===== src/rtl/pb_ram_arbiter_if.sv =====
// Bus bundle between the two PicoBlaze port decoders, the arbiter and the
// shared single-port block RAM.
interface pb_ram_arbiter_if #(
  parameter int ADDR_WIDTH = 1,
  parameter int DATA_WIDTH = 8
);
  logic                  req0, we0, gnt0, rvalid0;
  logic [ADDR_WIDTH-1:0] addr0;
  logic [DATA_WIDTH-1:0] wdata0;
  logic                  req1, we1, gnt1, rvalid1;
  logic [ADDR_WIDTH-1:0] addr1;
  logic [DATA_WIDTH-1:0] wdata1;
  logic [DATA_WIDTH-1:0] rdata;
  logic                  ram_en, ram_we;
  logic [ADDR_WIDTH-1:0] ram_addr;
  logic [DATA_WIDTH-1:0] ram_din, ram_dout;
  logic                  busy;

  modport slave (
    input  req0, we0, addr0, wdata0, req1, we1, addr1, wdata1, ram_dout,
    output gnt0, rvalid0, gnt1, rvalid1, rdata, ram_en, ram_we, ram_addr, ram_din, busy
  );

  modport master (
    output req0, we0, addr0, wdata0, req1, we1, addr1, wdata1, ram_dout,
    input  gnt0, rvalid0, gnt1, rvalid1, rdata, ram_en, ram_we, ram_addr, ram_din, busy
  );
endinterface


===== src/rtl/pb_ram_arbiter.sv =====
// Two-requester round-robin arbiter/sequencer for a shared single-port RAM
// with 1-cycle read latency: 2 cycles per write, 3 cycles per read.
module pb_ram_arbiter #(
  parameter int ADDR_WIDTH = 1,
  parameter int DATA_WIDTH = 8
) (
  input  logic             clk,
  input  logic             reset_n,
  pb_ram_arbiter_if.slave  bus
);
  typedef enum logic [1:0] {IDLE = 2'd0, ISSUE = 2'd1, RDWAIT = 2'd2} state_t;

  state_t                          state, state_nxt;
  logic [1:0]                      req, we;
  logic [1:0][ADDR_WIDTH-1:0]      addr;
  logic [1:0][DATA_WIDTH-1:0]      wdata;
  logic                            ptr, sel, take;
  logic                            lat_id, lat_we;
  logic [ADDR_WIDTH-1:0]           lat_addr;
  logic [DATA_WIDTH-1:0]           lat_din;
  logic [1:0]                      rvalid_q;
  logic [DATA_WIDTH-1:0]           rdata_q;

  assign req   = {bus.req1, bus.req0};
  assign we    = {bus.we1, bus.we0};
  assign addr  = {bus.addr1, bus.addr0};
  assign wdata = {bus.wdata1, bus.wdata0};

  always_ff @(posedge clk or negedge reset_n)
    if (!reset_n) state <= IDLE;
    else          state <= state_nxt;

  // Requests are only looked at in IDLE; contention resolved by ptr.
  always_comb begin
    state_nxt = state;
    take      = 1'b0;
    sel       = ptr;
    case (state)
      IDLE: if (|req) begin
        take      = 1'b1;
        sel       = (&req) ? ptr : req[1];
        state_nxt = ISSUE;
      end
      ISSUE:   state_nxt = lat_we ? IDLE : RDWAIT;
      RDWAIT:  state_nxt = IDLE;
      default: state_nxt = IDLE;
    endcase
  end

  always_ff @(posedge clk or negedge reset_n)
    if (!reset_n) begin
      ptr      <= 1'b0;
      lat_id   <= 1'b0;
      lat_we   <= 1'b0;
      lat_addr <= '0;
      lat_din  <= '0;
      rvalid_q <= '0;
      rdata_q  <= '0;
    end else begin
      if (take) begin
        lat_id   <= sel;
        lat_we   <= we[sel];
        lat_addr <= addr[sel];
        lat_din  <= wdata[sel];
        ptr      <= ~sel;
      end
      rvalid_q <= (state == RDWAIT) ? (2'b01 << lat_id) : 2'b00;
      if (state == RDWAIT) rdata_q <= bus.ram_dout;
    end

  // RAM address/data come straight from the latch so they hold between accesses.
  assign bus.ram_en   = (state == ISSUE);
  assign bus.ram_we   = (state == ISSUE) && lat_we;
  assign bus.ram_addr = lat_addr;
  assign bus.ram_din  = lat_din;
  assign bus.gnt0     = (state == ISSUE) && !lat_id;
  assign bus.gnt1     = (state == ISSUE) &&  lat_id;
  assign bus.rvalid0  = rvalid_q[0];
  assign bus.rvalid1  = rvalid_q[1];
  assign bus.rdata    = rdata_q;
  assign bus.busy     = (state != IDLE);
endmodule


===== src/flat_wrapper.sv =====
// flat-port wrapper written by rule: the top's interface ports become plain ports
module pb_ram_arbiter_flat 
#(
  parameter int ADDR_WIDTH = 1,
  parameter int DATA_WIDTH = 8
)
  (clk, reset_n, bus_req0, bus_we0, bus_addr0, bus_wdata0, bus_req1, bus_we1, bus_addr1, bus_wdata1, bus_ram_dout, bus_gnt0, bus_rvalid0, bus_gnt1, bus_rvalid1, bus_rdata, bus_ram_en, bus_ram_we, bus_ram_addr, bus_ram_din, bus_busy);
  pb_ram_arbiter_if #(.ADDR_WIDTH(ADDR_WIDTH), .DATA_WIDTH(DATA_WIDTH)) bus_i ();
  input  logic clk;
  input  logic reset_n;
  input wire logic [$bits(bus_i.req0)-1:0] bus_req0;
  input wire logic [$bits(bus_i.we0)-1:0] bus_we0;
  input wire logic [$bits(bus_i.addr0)-1:0] bus_addr0;
  input wire logic [$bits(bus_i.wdata0)-1:0] bus_wdata0;
  input wire logic [$bits(bus_i.req1)-1:0] bus_req1;
  input wire logic [$bits(bus_i.we1)-1:0] bus_we1;
  input wire logic [$bits(bus_i.addr1)-1:0] bus_addr1;
  input wire logic [$bits(bus_i.wdata1)-1:0] bus_wdata1;
  input wire logic [$bits(bus_i.ram_dout)-1:0] bus_ram_dout;
  output wire logic [$bits(bus_i.gnt0)-1:0] bus_gnt0;
  output wire logic [$bits(bus_i.rvalid0)-1:0] bus_rvalid0;
  output wire logic [$bits(bus_i.gnt1)-1:0] bus_gnt1;
  output wire logic [$bits(bus_i.rvalid1)-1:0] bus_rvalid1;
  output wire logic [$bits(bus_i.rdata)-1:0] bus_rdata;
  output wire logic [$bits(bus_i.ram_en)-1:0] bus_ram_en;
  output wire logic [$bits(bus_i.ram_we)-1:0] bus_ram_we;
  output wire logic [$bits(bus_i.ram_addr)-1:0] bus_ram_addr;
  output wire logic [$bits(bus_i.ram_din)-1:0] bus_ram_din;
  output wire logic [$bits(bus_i.busy)-1:0] bus_busy;
  assign bus_i.req0 = bus_req0;
  assign bus_i.we0 = bus_we0;
  assign bus_i.addr0 = bus_addr0;
  assign bus_i.wdata0 = bus_wdata0;
  assign bus_i.req1 = bus_req1;
  assign bus_i.we1 = bus_we1;
  assign bus_i.addr1 = bus_addr1;
  assign bus_i.wdata1 = bus_wdata1;
  assign bus_i.ram_dout = bus_ram_dout;
  assign bus_gnt0 = bus_i.gnt0;
  assign bus_rvalid0 = bus_i.rvalid0;
  assign bus_gnt1 = bus_i.gnt1;
  assign bus_rvalid1 = bus_i.rvalid1;
  assign bus_rdata = bus_i.rdata;
  assign bus_ram_en = bus_i.ram_en;
  assign bus_ram_we = bus_i.ram_we;
  assign bus_ram_addr = bus_i.ram_addr;
  assign bus_ram_din = bus_i.ram_din;
  assign bus_busy = bus_i.busy;
  pb_ram_arbiter #(.ADDR_WIDTH(ADDR_WIDTH), .DATA_WIDTH(DATA_WIDTH)) u_core (.clk(clk), .reset_n(reset_n), .bus(bus_i));
endmodule

===== config.mk =====
export PLATFORM = ihp-sg13g2
export DESIGN_NAME = pb_ram_arbiter_flat
export DESIGN_NICKNAME = d
export VERILOG_FILES = /design/src/rtl/pb_ram_arbiter_if.sv /design/src/rtl/pb_ram_arbiter.sv /design/src/flat_wrapper.sv
export SDC_FILE = /design/constraint.sdc
export NUM_CORES = 1
export LEC_CHECK = 0
export ABC_AREA = 1
export BUFFER_PORTS_ARGS = -buffer_cell sg13g2_buf_2
export CELL_PAD_IN_SITES_DETAIL_PLACEMENT = 0
export CELL_PAD_IN_SITES_GLOBAL_PLACEMENT = 1
export CORE_ASPECT_RATIO = 1.1
export CORE_MARGIN = 25
export CORE_UTILIZATION = 39
export DETAILED_ROUTE_END_ITERATION = 16
export HOLD_SLACK_MARGIN = 0.12
export PLACE_DENSITY = 0.86
export SYNTH_ARGS = -nofsm -noshare
export SYNTH_HDL_FRONTEND = slang
export SYNTH_SLANG_ARGS = --single-unit

===== constraint.sdc =====
create_clock -name clk -period 1.8 [get_ports clk]
set_clock_uncertainty 0.15 [all_clocks]
set_input_delay 0.45 -clock clk [delete_from_list [all_inputs] [get_ports clk]]
set_output_delay 0.45 -clock clk [all_outputs]
set_load 0.01 [all_outputs]

# Word level (Yosys, flattened, before mapping)
# Cells that the tools add are included.
# W data, S select, Z words.
[classes] magnitude_cmp=1 eq_ne=3 shifts=1 n_mux=15 bitwise=1 n_reduce_logical=8
[ops] cell="$mux W8" count=2
[ops] cell="$mux W1" count=9
[ops] cell="$mux W2" count=3
[ops] cell="$pmux W2 S2" count=1
[ops] cell="$logic_and A1 B1 Y1" count=3
[ops] cell="$eq A2 B1 Y1 const B" count=1
[ops] cell="$eq A2 B2 Y1 const B" count=1
[ops] cell="$logic_not A2 Y1" count=1
[ops] cell="$lt A1 B2 Y1 const B" count=1
[ops] cell="$ne A2 B1 Y1 const B" count=1
[ops] cell="$reduce_and A2 Y1" count=1
[ops] cell="$reduce_bool A2 Y1" count=1
[ops] cell="$reduce_or A2 Y1" count=1
[ops] cell="$shl A1 B1 Y2 const A" count=1
[ops] cell="$logic_not A1 Y1" count=1
[ops] cell="$not A1 Y1" count=1
[word_totals] reg_bits=24 inputBits=32 output_inout_bits=24 wordCells=37

# Depth between registers and ports, before layout
# Gate-level depths: netlist (run 1).
[depth] depth_word=6 depth_mapped=7 ltp_nobuf=6

# Worst setup path after synthesis (run 1)
# OpenSTA, ideal clock, no wires.
[synth_timing] path_kind="input-to-reg" start="input bus_req1" end="register u_core.lat_din[2], in the netlist u_core.bus.ram_din[2]" setup_time_ns=0.120 arrival_ns=0.912 required_time_ns=1.530 path_slack_ns=0.618 stages=5 path_buffers=1 path_cell_list="nor2_1 -> nor2_2 -> buf_8 -> nand4_1 -> nand3_1"
[synth_via] elab_chain_cells=6 elab_cells_between_ends=9 classes_between="mux: 7; reduce/logical: 2"
[synth_lines] element="from (decl)" line="flat_wrapper.sv:15" source="input wire logic [$bits(bus_i.req1)-1:0] bus_req1;"
[synth_lines] element="$reduce_and A2 Y1" line="pb_ram_arbiter.sv:41" source="sel = (&req) ? ptr : req[1];"
[synth_lines] element="$mux W1" line="pb_ram_arbiter.sv:41"
[synth_lines] element="$mux W1" line="pb_ram_arbiter.sv:39" source="IDLE: if (|req) begin"
[synth_lines] element="$mux W1" line="pb_ram_arbiter.sv:38" source="case (state)"
[synth_lines] element="$mux W8 (not written as such) (2 in series)" line="pb_ram_arbiter.sv:64" source="lat_din <= wdata[sel];"
[synth_lines] element="to (signal assigned)" line="pb_ram_arbiter.sv:64"
[synth_lines] element="to (decl)" line="pb_ram_arbiter.sv:20" source="logic [DATA_WIDTH-1:0] lat_din;"
# Parallel ways exist; a longest one is shown, timed or not. The select of a mux whose other input is x is not followed.
# A chain may end at the register's enable or synchronous reset.

# Worst setup path in the final report (run 1)
[layout_timing] start="input bus_req1" end="register u_core.lat_din[5], in the netlist u_core.bus.ram_din[5]"
# The elaborated chain is that of the path after synthesis.

==> results.yml, run 1 <==
worst_setup_path:
  crit_type: "input port to flip-flop"
  crit_chain: "buf_2, inv_1, nand2_1, nand3_1, nand2_1, buf_1, nand3_1, nand3_1"
  critical_path.slowest_cell: "nand2_1"
  critPathRequiredTime_ps: 1720
  slowest_delay_ps: 180
  end_kind: "flip-flop"
  crit_top_cell: "nand3_1"
  reg2reg_slack_ps: 500
  cp_data_arrival_time_ps: 1250
  cp_max_fo: 7
  start_kind: "input port"
synth:
  netlist.area_leader.share_pct: 59.6
  synthFlopType: "dfrbpq_1"
  synth_commonest_cells: "24 x dfrbpq_1, 21 x nand3_1, 16 x nand2_1"
  yosysSeqAreaShare_pct: 59.6
  syn_area_per_cell_um2: 18.8
  ys_ff_latch: 24
  synthTopCellsByArea: "dfrbpq_1 60%, nand3_1 9.7%, mux2_1 7.4%"
  syn_nets: 137
  yosysMostFrequentCell: "dfrbpq_1"
  syn_area_um2: 1970
  yosys_warnings: 1
  synth_cell_types: 16
  synth_top_area_cell: "dfrbpq_1"
  synth_cells: 105
route:
  wl_mm: 4.67
  wire_per_inst_um: 27.3
  post-route-drc-count: 0
  post_drt_via_cell_ratio: 5.69
  drtIter0Drc: 65
  drt-pass1-iter-count: 4
  ant_nets: 0
  vias: 973
pwr:
  p_clk_share_pct: 9.7
  pwr-share-seq_pct: 54.2
  comb_power_share_pct: 36.2
  p_leak_nw: 158
  p_sw_share_pct: 28.3
  p_switching_w: 0.000609
  powerDensity_nw_per_um2: 842
  worst_ir_drop_vdd_uv: 8730
  p_int_w: 0.00154
  power_w: 0.00215
sta:
  tightest_slew_ps: 218
  slew_headroom_pct: 91.3
  period_share_pct: 73.5
  rsz0062_at_grt: "false"
  drv_fanout: 0
  drv_slew: 0
  timing.final.crit_period_ps: 1320
  hold_viol_final: 0
  setup_tns_ps: 0
  fmax_ghz: 0.756
  setup_violations: 0
  whs_ps: 128
floorplanning:
  initial_core_util_pct: 40.9
  taps: 0
  ios: 56
  dieWidth_um: 118
  fp-row-count: 19
  core_area_um2: 4830
  die_area_um2: 14700
  fp.dieH_um: 125
layout:
  fin_cells: 171
  stdcell_area_um2: 2560
  drive_above_1_share_pct: 37.4
  area_delta_synth_final_pct: 29.7
  antenna_cells_inserted: 0
  nets: 205
clocking:
  cts_buffer_depth: 2
  cts_setup_buffers: 0
  cts_inserted_buffers: 5
  cts_root_buf: "buf_4"
  clk_pin_slew_ps: 40
  cts_tree: "done"
  htree_levels: 2
  worst_skew_pair.late_latency_ps: 190
  cts_sinks: 24
placement:
  hpwl_mm: 3.96
  place_inst: 165
  port_buffers: 55
  post_dp_cell_area_um2: 2470
  globalplace.congestion: 0.558
global_route:
  grt_overflow: 0
  grt_use_total_pct: 4.61
  antenna_found_initial: 0
  grt_max_degree: 9
  grt_pass1_wl_mm: 7.19
  grt_pass1_vias: 1074
min_path:
  hold_class: "flip-flop to flip-flop"
run_status:
  outcome: "finished clean"
run:
  drv_cap: 0
final cells by class:
class | instances | area, um2
multi-input cells | 68 | 673
repair buffers | 67 | 595
fillers | 276 | 2270
inverters | 7 | 41.7
flip-flops and latches | 24 | 1180
clock buffers | 5 | 72.6
placed cells by master, fill, tap and decap left out:
master	n
nand3_1	21
o21ai_1	1
nor3_1	3
dlygate4sd3_1	1
inv_1	5
and2_1	1
nand2_1	16
buf_4	5
buf_1	11
mux2_1	8
dfrbpq_1	24
inv_2	2
nand4_1	10
nor2_1	5
buf_2	55
nor2_2	2
a21oi_1	1
state kept, by name, indices dropped and copies added (netlist names):
| signal | flops |
|---|---|
| u_core.bus.ram_addr | 1 |
| u_core.bus.ram_din | 8 |
| u_core.bus.rdata | 8 |
| u_core.lat_id | 1 |
| u_core.lat_we | 1 |
| u_core.ptr | 1 |
| u_core.rvalid_q | 2 |
| u_core.state | 2 |
metrics by stage:
stage / util (%) / setup WS (ps)
floorplan: - / 618
global placement: 51.2 / 328
detailed placement: 51.2 / 293
CTS: 53.0 / 459
global route: 53.0 / 320
finish: 53.0 / 477
timing repair:
item	4_1_cts	5_1_grt
hold buffers	1	0
gates resized for setup	0	0
endpoints found under the hold margin	1	0
layer usage:
layer	wire length [um]	track usage, %	vias to the layer above
Metal1	-	-	516
Metal2	2070	9.94	436
Metal3	2500	8.59	21
Metal4	106	0	0
Metal5	0	0	-
cells by family after synthesis:
group	after synthesis	synth area share (%)
and+or+nand+nor	58	25.9
buffers and inverters	13	6.26
AOI/OAI and AO/OA	2	0.920
muxes	8	7.36
DFF	24	59.6
worst max-delay path: cells and delay by family:
kind / cells / cell delay [ps]
AND/OR/NAND/NOR: 5 / 530
buffers and inverters: 3 / 270
power groups by stage:
stage | clock network, W | registers [W] | logic, W
after global placement | 0 | 0.00117 | 0.000764
after CTS | 0.000217 | 0.00117 | 0.000794
after floorplan | 0 | 0.00120 | 0.000455
after detailed placement | 0 | 0.00118 | 0.000776
final | 0.000208 | 0.00117 | 0.000779
after global routing | 0.000236 | 0.00119 | 0.000881
worst paths after layout:
path                                 startpoint                     to  cells past startpoint
worst max-delay path                   bus_req1  u_core.bus.ram_din[5]                      8
worst min-delay path              u_core.lat_we        u_core.state[1]                      1
worst max register to register  u_core.state[1]  u_core.bus.ram_din[5]                      6
worst min register to register    u_core.lat_we        u_core.state[1]                      1
max in group asynchronous               reset_n        u_core.state[0]                      2
min in group asynchronous               reset_n  u_core.bus.ram_din[3]                      1
Note: power is estimated with default switching activity, not from simulation.
==> run 2: changes to the inputs <==
--- a/config.mk
+++ b/config.mk
@@ -5,16 +5,16 @@
 export SDC_FILE = /design/constraint.sdc
 export NUM_CORES = 1
 export LEC_CHECK = 0
-export ABC_AREA = 1
+export ABC_AREA = 0
 export BUFFER_PORTS_ARGS = -buffer_cell sg13g2_buf_2
 export CELL_PAD_IN_SITES_DETAIL_PLACEMENT = 0
 export CELL_PAD_IN_SITES_GLOBAL_PLACEMENT = 1
 export CORE_ASPECT_RATIO = 1.1
 export CORE_MARGIN = 25
-export CORE_UTILIZATION = 39
+export CORE_UTILIZATION = 33
 export DETAILED_ROUTE_END_ITERATION = 16
 export HOLD_SLACK_MARGIN = 0.12
-export PLACE_DENSITY = 0.86
+export PLACE_DENSITY = 0.76
 export SYNTH_ARGS = -nofsm -noshare
 export SYNTH_HDL_FRONTEND = slang
 export SYNTH_SLANG_ARGS = --single-unit
==> constraint.sdc (replaced) <==
create_clock -name clk -period 1.1 [get_ports clk]
set_clock_uncertainty 0.15 [all_clocks]
set_input_delay 0.275 -clock clk [delete_from_list [all_inputs] [get_ports clk]]
set_output_delay 0.275 -clock clk [all_outputs]
set_load 0.01 [all_outputs]
==> run 2 against run 1 <==
Worst hold slack barely moved; total power rose by 75%; critical path type is now flip-flop to output pin; sequential power rose by 63%; the run now ends with negative setup slack unresolved.
==> results.yml, run 2 <==
clocking:
  cts_tree: "done"
  htree_levels: 2
  worst_skew_pair.late_latency_ps: 190
  clk_pin_slew_ps: 40
  cts_buffer_depth: 2
  cts_sinks: 24
  cts_inserted_buffers: 5
  cts_root_buf: "buf_4"
global_route:
  use_metal4_pct: 0
  grt_max_degree: 9
  metal3_usage_pct: 6.90
  grt_pass1_vias: 1163
  grt_pass1_wl_mm: 7.85
  grt_overflow: 0
  busiest_layer: "Metal2"
  antenna_found_initial: 0
  use_metal2_pct: 11.2
  grt_use_total_pct: 4.40
placement:
  hpwl_mm: 4.41
  globalplace.congestion: 0.572
  pre_cts_slack_ps: 49.7
  port_buffers: 55
layout:
  layout_commonest_cell: "buf_2"
  nets: 216
  antenna_cells_inserted: 0
  final_util_pct: 47.5
  drive_above_1_share_pct: 41.8
  mostFrequentLayoutCells: "58 x buf_2, 22 x dfrbpq_1, 20 x nand4_1, 17 x buf_1"
  area_delta_synth_final_pct: 37.8
floorplanning:
  die_area_um2: 16500
  core_area_um2: 5910
  ios: 56
  fp.dieH_um: 132
  taps: 0
  initial_core_util_pct: 34.5
  dieWidth_um: 125
  fp-row-count: 21
sta:
  rsz0062_at_grt: "true"
  fmax_ghz: 0.878
  slew_headroom_pct: 93.9
  tightest_slew_ps: 154
  drv_slew: 0
  hold_viol_final: 0
  period_share_pct: 104
  setup_violations: 3
  fin_ws_ps: -39.5
  drv_fanout: 0
  timing.final.crit_period_ps: 1140
worst_setup_path:
  critPathRequiredTime_ps: 670
  crit_type: "flip-flop to output pin"
  cp_max_fo: 4
  cp_data_arrival_time_ps: 710
  start_kind: "flip-flop"
  end_kind: "output pin"
route:
  vias: 1080
  wire_per_inst_um: 29.5
  drtIter0Drc: 63
  wl_mm: 5.38
  post-route-drc-count: 0
  ant_nets: 0
  post_drt_via_cell_ratio: 5.93
  drt-pass1-iter-count: 4
synth:
  synthFlopType: "dfrbpq_1"
  synth_cell_types: 17
  yosysSeqAreaShare_pct: 57.8
  synth_compound_area_share_pct: 5.52
  yosysMostFrequentCell: "dfrbpq_1"
  synth_top_area_cell: "dfrbpq_1"
  syn_area_um2: 2040
  yosys.area_share.simple_pct: 21.5
  synth_mux_area_share_pct: 7.13
  synth_commonest_cells: "24 x dfrbpq_1, 20 x nand4_1, 10 x nand3_1, 10 x o21ai_1, 8 x mux2_1"
  syn_nets: 135
  synth_xor_area_share_pct: 0
  synthTopCellsByArea: "dfrbpq_1 58%, nand4_1 11%, mux2_1 7.1%"
  yosys_warnings: 1
  synth_cells: 103
  synth_comb_area_leader: "simple AND/OR/NAND/NOR gates"
  syn_area_per_cell_um2: 19.8
  ys_ff_latch: 24
  netlist.area_leader.share_pct: 57.8
run_status:
  violations: "negative setup slack"
  outcome: "finished with violations"
min_path:
  hold_class: "input port to flip-flop"
pwr:
  p_leak_nw: 210
  worst_ir_drop_vdd_uv: 5850
  powerDensity_nw_per_um2: 1350
run:
  drv_cap: 0
[run 2: changes by cell type after synthesis, moves of 3 or more]
cell / previous run / this run
and2_1: 1 / 5
nor3_1: 3 / 0
o21ai_1: 1 / 10
nand3_1: 21 / 10
buf_1: 1 / 4
nand2b_1: 0 / 3
nand2_1: 16 / 1
nand4_1: 10 / 20
[run 2: layout make-up]
type	instances	area, um2
fillers	359	3100
flip-flops and latches	24	1180
repair buffers	83	815
multi-input cells	65	704
clock buffers	5	72.6
inverters	5	34.5
[run 2: final timing paths]
| check | start | end | slack (ps) | cells past startpoint |
|---|---|---|---|---|
| max | u_core.state[1] | bus_busy | -40 | 4 |
| min | bus_ram_dout[3] | u_core.bus.rdata[3] | 130 | 2 |
| max reg2reg | u_core.state[1] | u_core.bus.ram_din[3] | 20 | 7 |
| min reg2reg | u_core.lat_id | u_core.rvalid_q[1] | 140 | 1 |
| max in group asynchronous | reset_n | u_core.ptr | 440 | 2 |
| min in group asynchronous | reset_n | u_core.bus.rdata[5] | 140 | 1 |
[run 2: per-stage QoR]
| stage | setup TNS (ps) | hold slack, ps | instance area, um2 | total power [W] | std cells |
|---|---|---|---|---|---|
| floorplan | 0 | 95.0 | 2040 | 0.00271 | 103 |
| global placement | 0 | 129 | 2570 | 0.00321 | 165 |
| detailed placement | 0 | 129 | 2570 | 0.00324 | 165 |
| CTS | -172 | 121 | 2750 | 0.00366 | 181 |
| global route | -613 | 123 | 2810 | 0.00398 | 182 |
| finish | -103 | 128 | 2810 | 0.00378 | 182 |
[run 2: repair_timing]
item,CTS,global route
gates cloned,0,0
hold buffers,2,0
resized for setup,1,9
endpoints found under the hold margin,2,0
pin swaps,0,11
endpoints found under the setup margin,4,9
setup buffers,9,3
[run 2: cell families after synthesis]
family | Yosys count
AOI/OAI and AO/OA | 12
muxes | 8
buffers and inverters | 14
DFF | 24
and+or+nand+nor | 45
[run 2: routing by layer]
| layer | share of wire [%] | wire (um) |
|---|---|---|
| Metal5 | 0 | 0 |
| Metal4 | 2.0 | 110 |
| Metal3 | 43 | 2320 |
| Metal2 | 55 | 2950 |
[run 2: power breakdown]
| group | switching (W) | internal [W] |
|---|---|---|
| Sequential | 0.000144 | 0.00176 |
| Combinational | 0.000715 | 0.000810 |
| Clock | 0.000177 | 0.000167 |
[run 2: critical path: stages (launching register included)]
cell,delay (ps)
dfrbpq_2,200
buf_1,70
nor2_2,120
inv_4,60
buf_8,80
==> run 3: changes to the inputs <==
--- a/config.mk
+++ b/config.mk
@@ -9,7 +9,6 @@
 export BUFFER_PORTS_ARGS = -buffer_cell sg13g2_buf_2
 export CELL_PAD_IN_SITES_DETAIL_PLACEMENT = 0
 export CELL_PAD_IN_SITES_GLOBAL_PLACEMENT = 1
-export CORE_ASPECT_RATIO = 1.1
 export CORE_MARGIN = 25
 export CORE_UTILIZATION = 33
 export DETAILED_ROUTE_END_ITERATION = 16
==> run 3 against run 2 <==
The run still ends with negative setup slack unresolved; highest routed layer unchanged; largest cell class unchanged; clock-buffer cell count unchanged; final area shrank 0.39%; non-clock buffer count decreased by 3.
==> results.yml, run 3 (synthesis gave the netlist of run 2 again) <==
worst_setup_path:
  slowest_delay_ps: 200
  crit_chain: "nand2b_2, buf_8, nor2_2, buf_2"
  worst-path-buf-inv: 2
  cp_max_fo: 3
  critical_path.slowest_cell: "dfrbpq_2"
  end_kind: "output pin"
  reg2reg_slack_ps: 80
  critPathRequiredTime_ps: 670
  crit_start: "u_core.state[1]"
  crit_type: "flip-flop to output pin"
  cp_data_arrival_time_ps: 730
  r2r_start: "u_core.state[0]"
  start_kind: "flip-flop"
  cpLargestDelayFamily: "flip-flops"
clocking:
  cts_tree: "done"
  cts_sinks: 24
  cts_root_buf: "buf_4"
  clk_pin_slew_ps: 50
  cts_buffer_depth: 2
  cts_inserted_buffers: 5
  worst_skew_pair.late_latency_ps: 190
  htree_levels: 2
placement:
  hpwl_mm: 4.52
  globalplace.congestion: 0.593
  pre_cts_slack_ps: 32.0
  post_dp_cell_area_um2: 2570
  port_buffers: 55
sta:
  hold_viol_final: 0
  drv_fanout: 0
  timing.final.crit_period_ps: 1160
  fmax_ghz: 0.865
  tightest_slew_ps: 158
  period_share_pct: 105
  drv_slew: 0
  rsz0062_at_grt: "true"
  fin_ws_ps: -56.7
  slew_headroom_pct: 93.7
  setup_violations: 4
floorplanning:
  fp.dieH_um: 129
  taps: 0
  fp-row-count: 20
  core_area_um2: 5880
  dieWidth_um: 129
  initial_core_util_pct: 34.6
  ios: 56
  die_area_um2: 16500
pwr:
  p_leak_nw: 207
  powerDensity_nw_per_um2: 1320
  worst_ir_drop_vdd_uv: 10900
global_route:
  grt_max_degree: 9
  grt_pass1_wl_mm: 7.81
  grt_pass1_vias: 1082
  grt_overflow: 0
  antenna_found_initial: 0
  grt_use_total_pct: 4.51
layout:
  final_util_pct: 47.5
  area_delta_synth_final_pct: 37.3
  layout_commonest_cell: "buf_2"
  multi_input_area_um2: 708
  stdcell_area_um2: 2790
  fillCellCount: 366
  drive_above_1_share_pct: 42.5
  nets: 213
  mostFrequentLayoutCells: "57 x buf_2, 22 x dfrbpq_1, 20 x nand4_1, 13 x buf_1"
  final-seq-area_um2: 1180
  antenna_cells_inserted: 0
route:
  highest_layer: "Metal4"
  post_drt_via_cell_ratio: 5.82
  post-route-drc-count: 0
  ant_nets: 0
  drtIter0Drc: 71
  wl_metal4_um: 147
  drt-pass1-iter-count: 4
  metal2_length_mm: 2.41
  wire_per_inst_um: 30.4
  wl_metal3_mm: 2.88
  vias: 1041
  wl_mm: 5.44
run:
  drv_cap: 0
run_status:
  outcome: "finished with violations"
  violations: "negative setup slack"
min_path:
  hp-start: "bus_wdata1[4]"
  hold_class: "input port to flip-flop"
## run 3: cell count changes in the layout (fill, tap and decap cells not counted), sizes merged
| cell | delta |
|---|---|
| buf | -5 |
| dlygate4sd3 | +2 |
## run 3: worst paths after layout
path	to	cells after the start
worst min-delay path	u_core.bus.ram_din[4]	3
worst max register to register	u_core.bus.ram_din[3]	5
worst max-delay path	bus_gnt1	4
worst min register to register	u_core.state[1]	1
max in group asynchronous	u_core.bus.ram_din[2]	2
min in group asynchronous	u_core.bus.ram_din[0]	1
## run 3: layout make-up
cell class / count / share of cell area [%]
inverter: 5 / 1.23
clock buffer: 5 / 2.60
sequential: 24 / 42.2
timing repair buffer: 80 / 28.6
multi-input combinational: 65 / 25.3
## run 3: where the power goes
| part | switching, W | internal, W |
|---|---|---|
| Clock | 0.000179 | 0.000168 |
| Sequential | 0.000149 | 0.00176 |
| Combinational | 0.000689 | 0.000732 |
| Total | 0.00102 | 0.00266 |
## run 3: worst min-delay path, stage by stage
cell and delay (ps):
buf_2 60, nand4_1 40, nand3_1 50
## run 3: what timing repair did
action / 4_1_cts / 5_1_grt
pin swaps: 1 / 1
hold buffers: 2 / 2
gates resized for setup: 6 / 5
endpoints found under the setup margin: 5 / 9
setup buffers: 3 / 2
hold endpoints to repair: 2 / 2
gates cloned: 0 / 0
## run 3: metrics by stage
step	power (W)	setup TNS [ps]	hold slack [ps]	cells
final	0.00368	-172	125	179
after global routing	0.00388	-373	123	179
after CTS	0.00363	-135	121	175
after detailed placement	0.00319	0	124	165
after global placement	0.00316	0	129	165
after floorplan	0.00271	0	95.0	103
## run 3: layer usage
layer	track usage, %	up-vias
Metal1	-	548
Metal3	8.21	25
Metal5	0	-
Metal2	9.97	468
Metal4	0	0
